===== src/rtl/cmos_capture.sv =====
// cmos_capture: pairs DVP RGB565 bytes into 16-bit pixels with valid/sop/eop flags.
// Optional build macro CAPTURE_FRAME_SKIP_EN discards the first SKIP_FRAMES frames after enable.
`default_nettype none

module cmos_capture #(
    parameter int IMG_W       = 1280,
    parameter int IMG_H       = 720,
    parameter int SKIP_FRAMES = 2
) (
    input  logic        clk,
    input  logic        rst,
    input  logic [7:0]  cmos_din,
    input  logic        cmos_vsync,
    input  logic        cmos_href,
    input  logic        cap_en,
    output logic [15:0] pixel,
    output logic        pixel_vld,
    output logic        pixel_sop,
    output logic        pixel_eop
);

    localparam int CW = $clog2(IMG_W + 1);
    localparam int RW = $clog2(IMG_H + 1);
    localparam logic [CW-1:0] COL_MAX  = CW'(IMG_W);
    localparam logic [CW-1:0] COL_LAST = CW'(IMG_W - 1);
    localparam logic [RW-1:0] ROW_MAX  = RW'(IMG_H);
    localparam logic [RW-1:0] ROW_LAST = RW'(IMG_H - 1);

    typedef enum logic [1:0] {
        S_IDLE    = 2'd0,
        S_WAIT_VS = 2'd1,
        S_CAPTURE = 2'd2
    } state_t;

    state_t         state, state_nxt;
    logic [7:0]     din_r, hi_byte;
    logic           vs_r, vs_r_d1, href_r, href_r_d1;
    logic           vs_rise, phase, skipping, out_en, in_window;
    logic [CW-1:0]  col;
    logic [RW-1:0]  row;

    always_ff @(posedge clk or posedge rst) begin
        if (rst) begin
            din_r     <= 8'd0;
            vs_r      <= 1'b0;
            vs_r_d1   <= 1'b0;
            href_r    <= 1'b0;
            href_r_d1 <= 1'b0;
        end else begin
            din_r     <= cmos_din;
            vs_r      <= cmos_vsync;
            vs_r_d1   <= vs_r;
            href_r    <= cmos_href;
            href_r_d1 <= href_r;
        end
    end

    assign vs_rise = vs_r & ~vs_r_d1;

    always_ff @(posedge clk or posedge rst) begin
        if (rst) state <= S_IDLE;
        else     state <= state_nxt;
    end

    // cap_en only matters at frame boundaries, so a frame in flight always completes.
    always_comb begin
        state_nxt = state;
        case (state)
            S_IDLE:    if (cap_en) state_nxt = S_WAIT_VS;
            S_WAIT_VS: if (vs_rise && cap_en) state_nxt = S_CAPTURE;
            S_CAPTURE: if (vs_rise && !cap_en) state_nxt = S_IDLE;
            default:   state_nxt = S_IDLE;
        endcase
    end

`ifdef CAPTURE_FRAME_SKIP_EN
    localparam int SKW = (SKIP_FRAMES > 0) ? $clog2(SKIP_FRAMES + 1) : 1;
    logic [SKW-1:0] skip_left;

    // Frame 1 starts with the full count; each later frame start in CAPTURE takes one off.
    always_ff @(posedge clk or posedge rst) begin
        if (rst)
            skip_left <= SKW'(SKIP_FRAMES);
        else if (state == S_IDLE)
            skip_left <= SKW'(SKIP_FRAMES);
        else if (state == S_CAPTURE && vs_rise && cap_en && skip_left != '0)
            skip_left <= skip_left - 1'b1;
    end

    assign skipping = (skip_left != '0);
`else
    assign skipping = (SKIP_FRAMES < 0);
`endif

    assign out_en    = (state == S_CAPTURE) && !skipping;
    assign in_window = (row < ROW_MAX) && (col < COL_MAX);

    always_ff @(posedge clk or posedge rst) begin
        if (rst) begin
            row       <= '0;
            col       <= '0;
            phase     <= 1'b0;
            hi_byte   <= 8'd0;
            pixel     <= 16'd0;
            pixel_vld <= 1'b0;
            pixel_sop <= 1'b0;
            pixel_eop <= 1'b0;
        end else begin
            pixel_vld <= 1'b0;
            pixel_sop <= 1'b0;
            pixel_eop <= 1'b0;
            if (vs_rise) begin
                row   <= '0;
                col   <= '0;
                phase <= 1'b0;
            end else if (state == S_CAPTURE) begin
                if (href_r) begin
                    phase <= ~phase;
                    if (!phase) begin
                        hi_byte <= din_r;
                    end else begin
                        if (in_window && out_en) begin
                            pixel     <= {hi_byte, din_r};
                            pixel_vld <= 1'b1;
                            pixel_sop <= (row == '0) && (col == '0);
                            pixel_eop <= (row == ROW_LAST) && (col == COL_LAST);
                        end
                        if (col != COL_MAX) col <= col + 1'b1;
                    end
                end else begin
                    // An odd trailing byte is dropped simply by clearing phase here.
                    phase <= 1'b0;
                    if (href_r_d1 && col != '0) begin
                        col <= '0;
                        if (row != ROW_MAX) row <= row + 1'b1;
                    end
                end
            end
        end
    end

endmodule

`default_nettype wire


===== config.mk =====
export PLATFORM = asap7
export DESIGN_NAME = cmos_capture
export DESIGN_NICKNAME = d
export VERILOG_FILES = /design/src/rtl/cmos_capture.sv
export SDC_FILE = /design/constraint.sdc
export NUM_CORES = 1
export LEC_CHECK = 0
export BUFFER_PORTS_ARGS = -buffer_cell BUFx2_ASAP7_75t_R
export CORE_MARGIN = 1.5
export CORE_UTILIZATION = 55
export CORNER = TC
export CTS_CLUSTER_SIZE = 14
export DETAILED_ROUTE_END_ITERATION = 8
export PLACE_DENSITY_LB_ADDON = 0.25
export SYNTH_ARGS = -nofsm -noshare
export SYNTH_HDL_FRONTEND = slang
export SYNTH_SLANG_ARGS = --single-unit

===== constraint.sdc =====
# times in ps, capacitances in fF
create_clock -name clk -period 330 [get_ports clk]
set_input_delay 33 -clock clk [delete_from_list [all_inputs] [get_ports clk]]
set_output_delay 33 -clock clk [all_outputs]
set_load 2 [all_outputs]

==> flow_metrics.tcl, run 1 <==
set metrics [dict create \
    grt_max_degree 40 \
    core_region_area_um2 80.4 \
    setup_viol 0 \
    syn_inst 303 \
    ctsHoldBuffers 28 \
    synth_cell_types 30 \
    layout_commonest_cell "BUFx2" \
    fmax_ghz 3.27 \
    grt.overflow.total 0 \
    slew_violations 0 \
    path_cells "AND4x1, AND5x1, AND3x1, OR4x1, AO32x1" \
    post-cts-setup-buffer-count 0 \
    criticalPathCategory "flop to flop" \
    hp-class "input port to asynchronous set/reset pin" \
    fin_crit_sh 0.928 \
    placed_cells 457 \
    row_count 33 \
    top_layer "M5" \
    critical_path.max_fanout 11 \
    hpwl_um 573 \
    critPathSlowestCell "DFFASRHQNx1" \
    netlist_area_um2 45.3 \
    drv_cap 0 \
    wl_m2_um 306 \
    firstDrtPassIters 2 \
    worst_slew_pin_slew_ps 171 \
    antenna_left 0 \
    clkTransAtPathRegs_ps 33 \
    numCtsBuffers 9 \
    arrival_ps 350 \
    syn_area_per_cell_um2 0.149 \
    post_drt_wl_per_cell_um 1.64 \
    final_cell_mix "BUFx2 (72), DFFASRHQNx1 (63), TIEHIx1 (63)" \
    ys_seq_elements 63 \
    yosysSeqAreaShare 0.528 \
    numClockSinks 63 \
    hold_viol_final 0 \
    m3_length_um 427 \
    clock_tree.buffer_depth 2 \
    drc 0 \
    ctsResizeCount 0 \
    root_buffer "BUFx2" \
    fin_crit_ps 306 \
    syn2layout_area_growth_pct 23.0 \
    slowest_delay_ps 80 \
    m4_length_um 70 \
    die_w_um 12.1 \
    clock_latency_ps 63 \
    p_leak_uw 0.0398 \
    place_congestion 0.507 \
    start_kind "flop" \
    die_y_um 12.1 \
    io_pins 32 \
    fin_skew_ps 6.13 \
    routed_wl_um 824 \
    rsz0062_at_grt "false" \
    via_count 3207 \
    ir_drop_v 0.00306 \
    htreeDepth 3 \
    slew_headroom 0.465 \
    n_antenna_cell 0 \
    die_area_um2 146 \
    grt.total_usage 0.0691 \
    port_buffers 31 \
    crit_required_ps 374 \
    fin_cells 503 \
    fillers 422 \
    synth_warnings 1 \
    start_util 0.563 \
    status "finished clean" \
    drive_gt1_frac 0.357 \
    grt_pass1_vias 2955 \
    setup_tns_ps 0 \
    p_per_area_nw_per_um2 9040 \
    via_per_inst 6.38 \
    cp-end-kind "flop" \
    final_nets 446 \
    drtIter0Drc 98 \
    cts_tree "done" \
    grt_pass1_wl_um 1360 \
]
## cells in the mapped netlist
| master | number | area (µm²) |
|---|---|---|
| DFFASRHQNx1 | 63 | 23.9 |
| INVx1 | 47 | 2.06 |
| AND2x2 | 25 | 2.19 |
| OA21x2 | 24 | 2.45 |
| NAND2x1 | 19 | 1.66 |
| OR4x1 | 17 | 1.74 |
| AND3x1 | 12 | 1.05 |
| NOR2x1 | 12 | 1.05 |
| AOI21x1 | 11 | 1.28 |
| AO22x2 | 9 | 1.31 |
| AND4x1 | 8 | 0.816 |
| AO21x1 | 7 | 0.612 |
| AO221x1 | 6 | 0.875 |
| BUFx3 | 6 | 0.525 |
| OR3x1 | 6 | 0.525 |
| AND5x1 | 5 | 0.583 |
| BUFx2 | 5 | 0.365 |
| OR2x2 | 5 | 0.437 |
| OA211x2 | 3 | 0.350 |
| AO32x1 | 2 | 0.233 |
| INVx2 | 2 | 0.117 |
| AO21x2 | 1 | 0.102 |
| AO33x2 | 1 | 0.146 |
| AOI211x1 | 1 | 0.175 |
| BUFx6f | 1 | 0.146 |
| NOR3x1 | 1 | 0.160 |
| OA22x2 | 1 | 0.146 |
| OAI21x1 | 1 | 0.117 |
| OR5x1 | 1 | 0.117 |
| TIEHIx1 | 1 | 0.0437 |
## per-layer routing
layer | track usage | vias to the layer above
M1 | - | 1233
M2 | 0.159 | 1787
M3 | 0.139 | 164
M4 | 0.0189 | 23
M5 | 0.0206 | 0
M6 | 0 | 0
M7 | 0 | -
## layout make-up
cell class                      count  area, µm²  share of cell area
Clock inverter                      1     0.0875             0.00157
Clock buffer                       14       1.52              0.0272
Timing Repair Buffer               69       5.19              0.0932
Inverter                           49       2.19              0.0393
Multi-Input combinational cell    178       18.1               0.326
Tie cell                           63       2.76              0.0495
Sequential cell                    63       23.9               0.429
Tap cell                           66       1.92              0.0346
## power by group
| part | switching, µW | internal (µW) | total, µW | leakage [µW] |
|---|---|---|---|---|
| Combinational | 56.7 | 55.8 | 113 | 0.0280 |
| Sequential | 29.9 | 203 | 233 | 0.00983 |
| Clock | 78.4 | 79.5 | 158 | 0.00194 |
## worst max-delay path, delay by kind of cell, from the launching register on
| family | cells | cell delay (ps) |
|---|---|---|
| DFF | 1 | 80 |
| AOI/OAI and AO/OA | 1 | 24 |
| and+or+nand+nor | 4 | 183 |
## state kept, by name, summed over array words and instances, names as in the netlist
register and count:
href_r 1, col 11, pixel 16, href_r_d1 1, vs_r 1, vs_r_d1 1, pixel_eop 1, state 2
din_r 8, pixel_vld 1, hi_byte 8, row 10, pixel_sop 1, phase 1
## cell families after synthesis
kind of cell           count (synthesis)  share of synthesized area
AO/OA/AOI/OAI                         67                      0.172
buffers and inverters                 61                     0.0709
flip-flops                            63                      0.528
other                                  1                   0.000966
AND/OR/NAND/NOR                      111                      0.228
## final timing paths
| path | cells after the start | from | end | slack, ps |
|---|---|---|---|---|
| worst max-delay path | 5 | col[0]$_DFFE_PP0P_ | col[9]$_DFFE_PP0P_ | 24 |
| worst min-delay path | 2 | rst | din_r[7]$_DFF_PP0_ | 4 |
| worst max register to register | 5 | col[0]$_DFFE_PP0P_ | col[9]$_DFFE_PP0P_ | 24 |
| worst min register to register | 1 | vs_r$_DFF_PP0_ | vs_r_d1$_DFF_PP0_ | 50 |
| max in group asynchronous | 3 | rst | pixel[11]$_DFFE_PP0P_ | 224 |
| min in group clk | 4 | cap_en | state[0]$_DFFE_PP0P_ | 12 |
## stage by stage
step                      instance area (µm²)   util  setup slack (ps)  hold WS (ps)  power (µW)
after floorplan                          48.0      -              55.2          22.6         322
after global placement                   51.8  0.645              33.6          38.4         341
after detailed placement                 51.8  0.645              30.8          38.5         344
after CTS                                55.4  0.690              25.5          1.16         503
after global routing                     55.7  0.693              15.9          3.70         521
final                                    55.7  0.693              23.8          4.01         503
Note: power is estimated with default switching activity, not from simulation.
==> run 2: changes to the inputs <==
CELL_PAD_IN_SITES_DETAIL_PLACEMENT = 1   (was not set)
CELL_PAD_IN_SITES_GLOBAL_PLACEMENT = 1   (was not set)
CORE_UTILIZATION = 48   (was 55)
==> run 2 against run 1 <==
Against the previous run: maximum frequency down 1.1%; die area up 11%; non-clock buffer count up 1; critical path type unchanged; final cell count up 0.99%; clock-buffer cell count down 1; clock skew up 0.75 ps.
==> flow_metrics.tcl, run 2 (same netlist as run 1, synthesis figures left out) <==
set metrics [dict create \
    crit_required_ps 373 \
    power.share.clock 0.293 \
    largest_reg_flops 16 \
    m3_usage 0.144 \
    routed_wl_um 872 \
    io_pins 32 \
    start_util 0.495 \
    hpwl_um 611 \
    status "finished clean" \
    drc 0 \
    numCtsBuffers 9 \
    die_y_um 12.7 \
    slew_headroom 0.685 \
    grt_max_degree 64 \
    clock_tree.buffer_depth 2 \
    critPathSlowestCell "DFFASRHQNx1" \
    fmax_ghz 3.23 \
    clkTransAtPathRegs_ps 33 \
    place_congestion 0.495 \
    fin_crit_ps 310 \
    numClockSinks 63 \
    utilization 0.610 \
    ctsResizeCount 0 \
    p_int_uw 326 \
    drtIter0Drc 132 \
    grt_pass1_vias 3143 \
    hp-class "input port to flop" \
    rsz0062_at_grt "false" \
    place_area_um2 52.0 \
    core_region_area_um2 91.3 \
    slowest_delay_ps 80 \
    fin_crit_sh 0.938 \
    p_sw_uw 168 \
    critical_path.max_fanout 11 \
    arrival_ps 353 \
    fin_skew_ps 6.88 \
    final_cell_mix "BUFx2 (73), DFFASRHQNx1 (63), TIEHIx1 (63)" \
    grt_pass1_wl_um 1470 \
    n_antenna_cell 0 \
    firstDrtPassIters 3 \
    via_count 3199 \
    via_per_inst 6.30 \
    cts_tree "done" \
    ir_drop_v 0.00363 \
    top_usage_layer "M2" \
    post-cts-setup-buffer-count 0 \
    drv_cap 0 \
    root_buffer "BUFx2" \
    grt.total_usage 0.0677 \
    m2_usage 0.152 \
    final_area_um2 55.8 \
    largest-register "pixel" \
    start_kind "flop" \
    worst_hold_slack_ps 10.4 \
    power_switching_share 0.340 \
    cp_num_buf_inv 0 \
    setup_viol 0 \
    criticalPathCategory "flop to flop" \
    grt_use_m4 0.0182 \
    die_area_um2 162 \
    seqPwrFrac 0.468 \
    hold_viol_final 0 \
    p_per_area_nw_per_um2 8870 \
    grt.overflow.total 0 \
    cp-end-kind "flop" \
    post_drt_wl_per_cell_um 1.72 \
    layout_commonest_cell "BUFx2" \
    p_leak_uw 0.0397 \
    final_nets 447 \
    setup_tns_ps 0 \
    worst_slew_pin_slew_ps 101 \
    fillers 678 \
    path_cells "AND4x1, AND5x1, AND3x1, OR4x1, AO32x1" \
    drive_gt1_frac 0.358 \
    cpLargestDelayFamily "simple AND/OR/NAND/NOR gates" \
    pwr-share-comb 0.239 \
    slew_violations 0 \
    largest_registers "pixel (16), col (11), row (10)" \
    clock_latency_ps 63 \
    reg2reg_slack_ps 20 \
    htreeDepth 3 \
    row_count 35 \
    syn2layout_area_growth_pct 23.2 \
    port_buffers 31 \
    antenna_left 0 \
    ctsHoldBuffers 27 \
    die_w_um 12.7 \
]
-- run 2: changes by cell type in the layout (fill, tap and decap cells not counted) --
cell    delta
BUFx2      +1
BUFx10     -2
INVx3      +1
BUFx3      -1
BUFx6f     +1
BUFx8      +1
-- run 2: metal layers --
metal  vias to the layer above  wire, µm
M6                           0         0
M2                        1777       337
M1                        1235         -
M3                         161       456
M5                           0        14
M4                          26        64
M7                           -         0
-- run 2: cell type report --
cell class                      count  area, µm²  share of cell area
Clock buffer                       13       1.28              0.0230
Multi-Input combinational cell    178       18.1               0.325
Sequential cell                    63       23.9               0.428
Timing Repair Buffer               70       5.32              0.0954
Inverter                           49       2.19              0.0392
Clock inverter                      2      0.160             0.00288
Tap cell                           70       2.04              0.0366
Tie cell                           63       2.76              0.0494
-- run 2: stage by stage --
stage | worst slack (ps) | power, µW | cells
final | 20.3 | 495 | 508
after global placement | 37.4 | 345 | 461
after detailed placement | 30.2 | 349 | 461
after global routing | 10.2 | 513 | 508
after CTS | 21.9 | 495 | 503
after floorplan | 55.2 | 322 | 365
-- run 2: path summary, 6_finish.rpt --
check | start | to | depth (start not counted)
max reg2reg | col[1]$_DFFE_PP0P_ | col[9]$_DFFE_PP0P_ | 5
min reg2reg | vs_r$_DFF_PP0_ | vs_r_d1$_DFF_PP0_ | 1
min | cap_en | state[0]$_DFFE_PP0P_ | 4
max | col[1]$_DFFE_PP0P_ | col[9]$_DFFE_PP0P_ | 5
min in group asynchronous | rst | pixel[0]$_DFFE_PP0P_ | 4
max in group asynchronous | rst | row[1]$_DFFE_PP0P_ | 4
-- run 2: power groups by stage --
stage               combinational (µW)  sequential, µW  clock [µW]
detailed placement                 112             237           0
global placement                   109             236           0
global route                       125             234         154
floorplan                         87.3             235           0
CTS                                117             232         146
finish                             118             231         145
-- run 2: tightest hold or removal path: stages --
cell     delay (ps)
BUFx2            15
BUFx2            20
OAI21x1          12
NOR2x1            9
==> run 3: changes to the inputs <==
BUFFER_PORTS_ARGS = not set   (was -buffer_cell BUFx2_ASAP7_75t_R)
CORE_UTILIZATION = 51   (was 48)
DONT_BUFFER_PORTS = 1   (was not set)
REMOVE_ABC_BUFFERS = 1   (was not set)
==> run 3 against run 2 <==
Against the previous run: final cell count shrank 3.5%; hold slack worse by 6.6 ps; combinational power is 5% lower; largest power group unchanged; via count decreased by 0.91%; register-to-register slack worse by 3 ps; non-clock buffer count down 17; highest routed layer unchanged.
==> flow_metrics.tcl, run 3 (same netlist as run 1, synthesis figures left out) <==
set metrics [dict create \
    syn2layout_area_growth_pct 20.2 \
    root_buffer "BUFx2" \
    cp-end-kind "flop" \
    fin_crit_sh 0.946 \
    fin_crit_ps 312 \
    p_int_uw 302 \
    start_kind "flop" \
    p_leak_uw 0.0373 \
    numCtsBuffers 9 \
    clock_tree.buffer_depth 2 \
    final_nets 430 \
    reg2reg_slack_ps 18 \
    clkTransAtPathRegs_ps 40 \
    post_drt_wl_per_cell_um 1.92 \
    fin_skew_ps 6.92 \
    largest_registers "pixel (16), col (11), row (10)" \
    slowest_delay_ps 82 \
    die_area_um2 154 \
    via_count 3170 \
    numClockSinks 63 \
    io_pins 32 \
    htreeDepth 3 \
    drv_cap 0 \
    die_y_um 12.4 \
    core_region_area_um2 86.3 \
    clock_latency_ps 65 \
    final_cell_mix "DFFASRHQNx1 (63), TIEHIx1 (63), BUFx2 (55)" \
    p_sw_uw 181 \
    status "finished clean" \
    row_count 34 \
    ctsResizeCount 0 \
    hpwl_um 644 \
    slew_headroom 0.632 \
    grt_pass1_vias 3163 \
    crit_required_ps 378 \
    firstDrtPassIters 2 \
    register_area_um2 23.9 \
    hp-class "input port to asynchronous set/reset pin" \
    n_antenna_cell 0 \
    power.share.clock 0.290 \
    drc 0 \
    fin_cells 490 \
    largest-register "pixel" \
    power_switching_share 0.375 \
    port_buffers 0 \
    hold_viol_final 0 \
    setup_tns_ps 0 \
    fillers 657 \
    via_per_inst 6.47 \
    routed_wl_um 942 \
    p_per_area_nw_per_um2 8870 \
    antenna_left 0 \
    drtIter0Drc 80 \
    path_cells "AND4x1, AND5x1, AND3x1, OR4x1, AO22x2" \
    reg2reg_depth 5 \
    place_congestion 0.525 \
    placed_cells 428 \
    drive_gt1_frac 0.334 \
    slew_violations 0 \
    grt_max_degree 37 \
    critPathSlowestCell "DFFASRHQNx1" \
    cts_tree "done" \
    worst_slew_pin_slew_ps 118 \
    setup_viol 0 \
    ir_drop_v 0.00261 \
    multi_input_area_um2 18.1 \
    die_w_um 12.4 \
    fmax_ghz 3.20 \
    criticalPathCategory "flop to flop" \
    critical_path.max_fanout 11 \
    largest_reg_flops 16 \
    start_util 0.525 \
    grt.total_usage 0.0786 \
    arrival_ps 360 \
    seqPwrFrac 0.479 \
    grt_pass1_wl_um 1550 \
    rsz0062_at_grt "false" \
    pwr-share-comb 0.231 \
    grt.overflow.total 0 \
]
-- run 3: cell types whose count changed in the layout (fill, tap and decap cells not counted) --
cell and change:
INVx6 +1, INVx5 +1, INVx4 +1, BUFx8 -1, INVx3 +1, BUFx2 -18, BUFx10 -1
-- run 3: timing repair --
action / in CTS / in global routing
hold buffers: 45 / 1
endpoints found under the hold margin: 39 / 1
setup buffers: 0 / 0
-- run 3: layer usage --
metal | GRT usage | wire (µm) | vias to the layer above
M6 | 0 | 0 | 0
M3 | 0.172 | 509 | 142
M5 | 0.0251 | 24 | 0
M1 | - | - | 1202
M2 | 0.163 | 344 | 1796
M4 | 0.0212 | 63 | 30
M7 | 0 | 0 | -
-- run 3: layout make-up --
type,instances,area share
clock buffers,10,0.0153
clock inverters,6,0.00992
well taps,68,0.0365
inverters,49,0.0402
multi-input cells,178,0.333
tie cells,63,0.0507
repair buffers,53,0.0751
flip-flops and latches,63,0.439
-- run 3: metrics by stage --
step	util	hold WS [ps]	setup WS [ps]	cell area, µm²	power, µW
floorplan	-	22.6	32.6	46.9	319
finish	0.630	3.87	17.7	54.4	483
global route	0.630	3.21	15.3	54.4	498
global placement	0.576	22.7	38.8	49.7	333
detailed placement	0.576	22.7	29.8	49.7	338
CTS	0.630	0.900	23.1	54.3	482
-- run 3: final timing paths --
path / to / from
worst min-delay path: hi_byte[0]$_DFFE_PP0P_ / rst
max in group asynchronous: row[4]$_DFFE_PP0P_ / rst
worst max register to register: col[3]$_DFFE_PP0P_ / col[1]$_DFFE_PP0P_
worst min register to register: vs_r_d1$_DFF_PP0_ / vs_r$_DFF_PP0_
min in group clk: din_r[3]$_DFF_PP0_ / cmos_din[3]
worst max-delay path: col[3]$_DFFE_PP0P_ / col[1]$_DFFE_PP0P_
-- run 3: critical path: cells and delay by family, from the launching register on --
family	cells	cell delay, ps
AO/OA/AOI/OAI	1	23
flip-flops	1	82
AND/OR/NAND/NOR	4	189
-- run 3: power groups by stage --
stage	Clock (µW)	Sequential, µW	Combinational [µW]
after floorplan	0	235	84.6
after global placement	0	235	98.0
after detailed placement	0	237	101
after CTS	140	231	111
after global routing	147	233	118
final	140	231	112
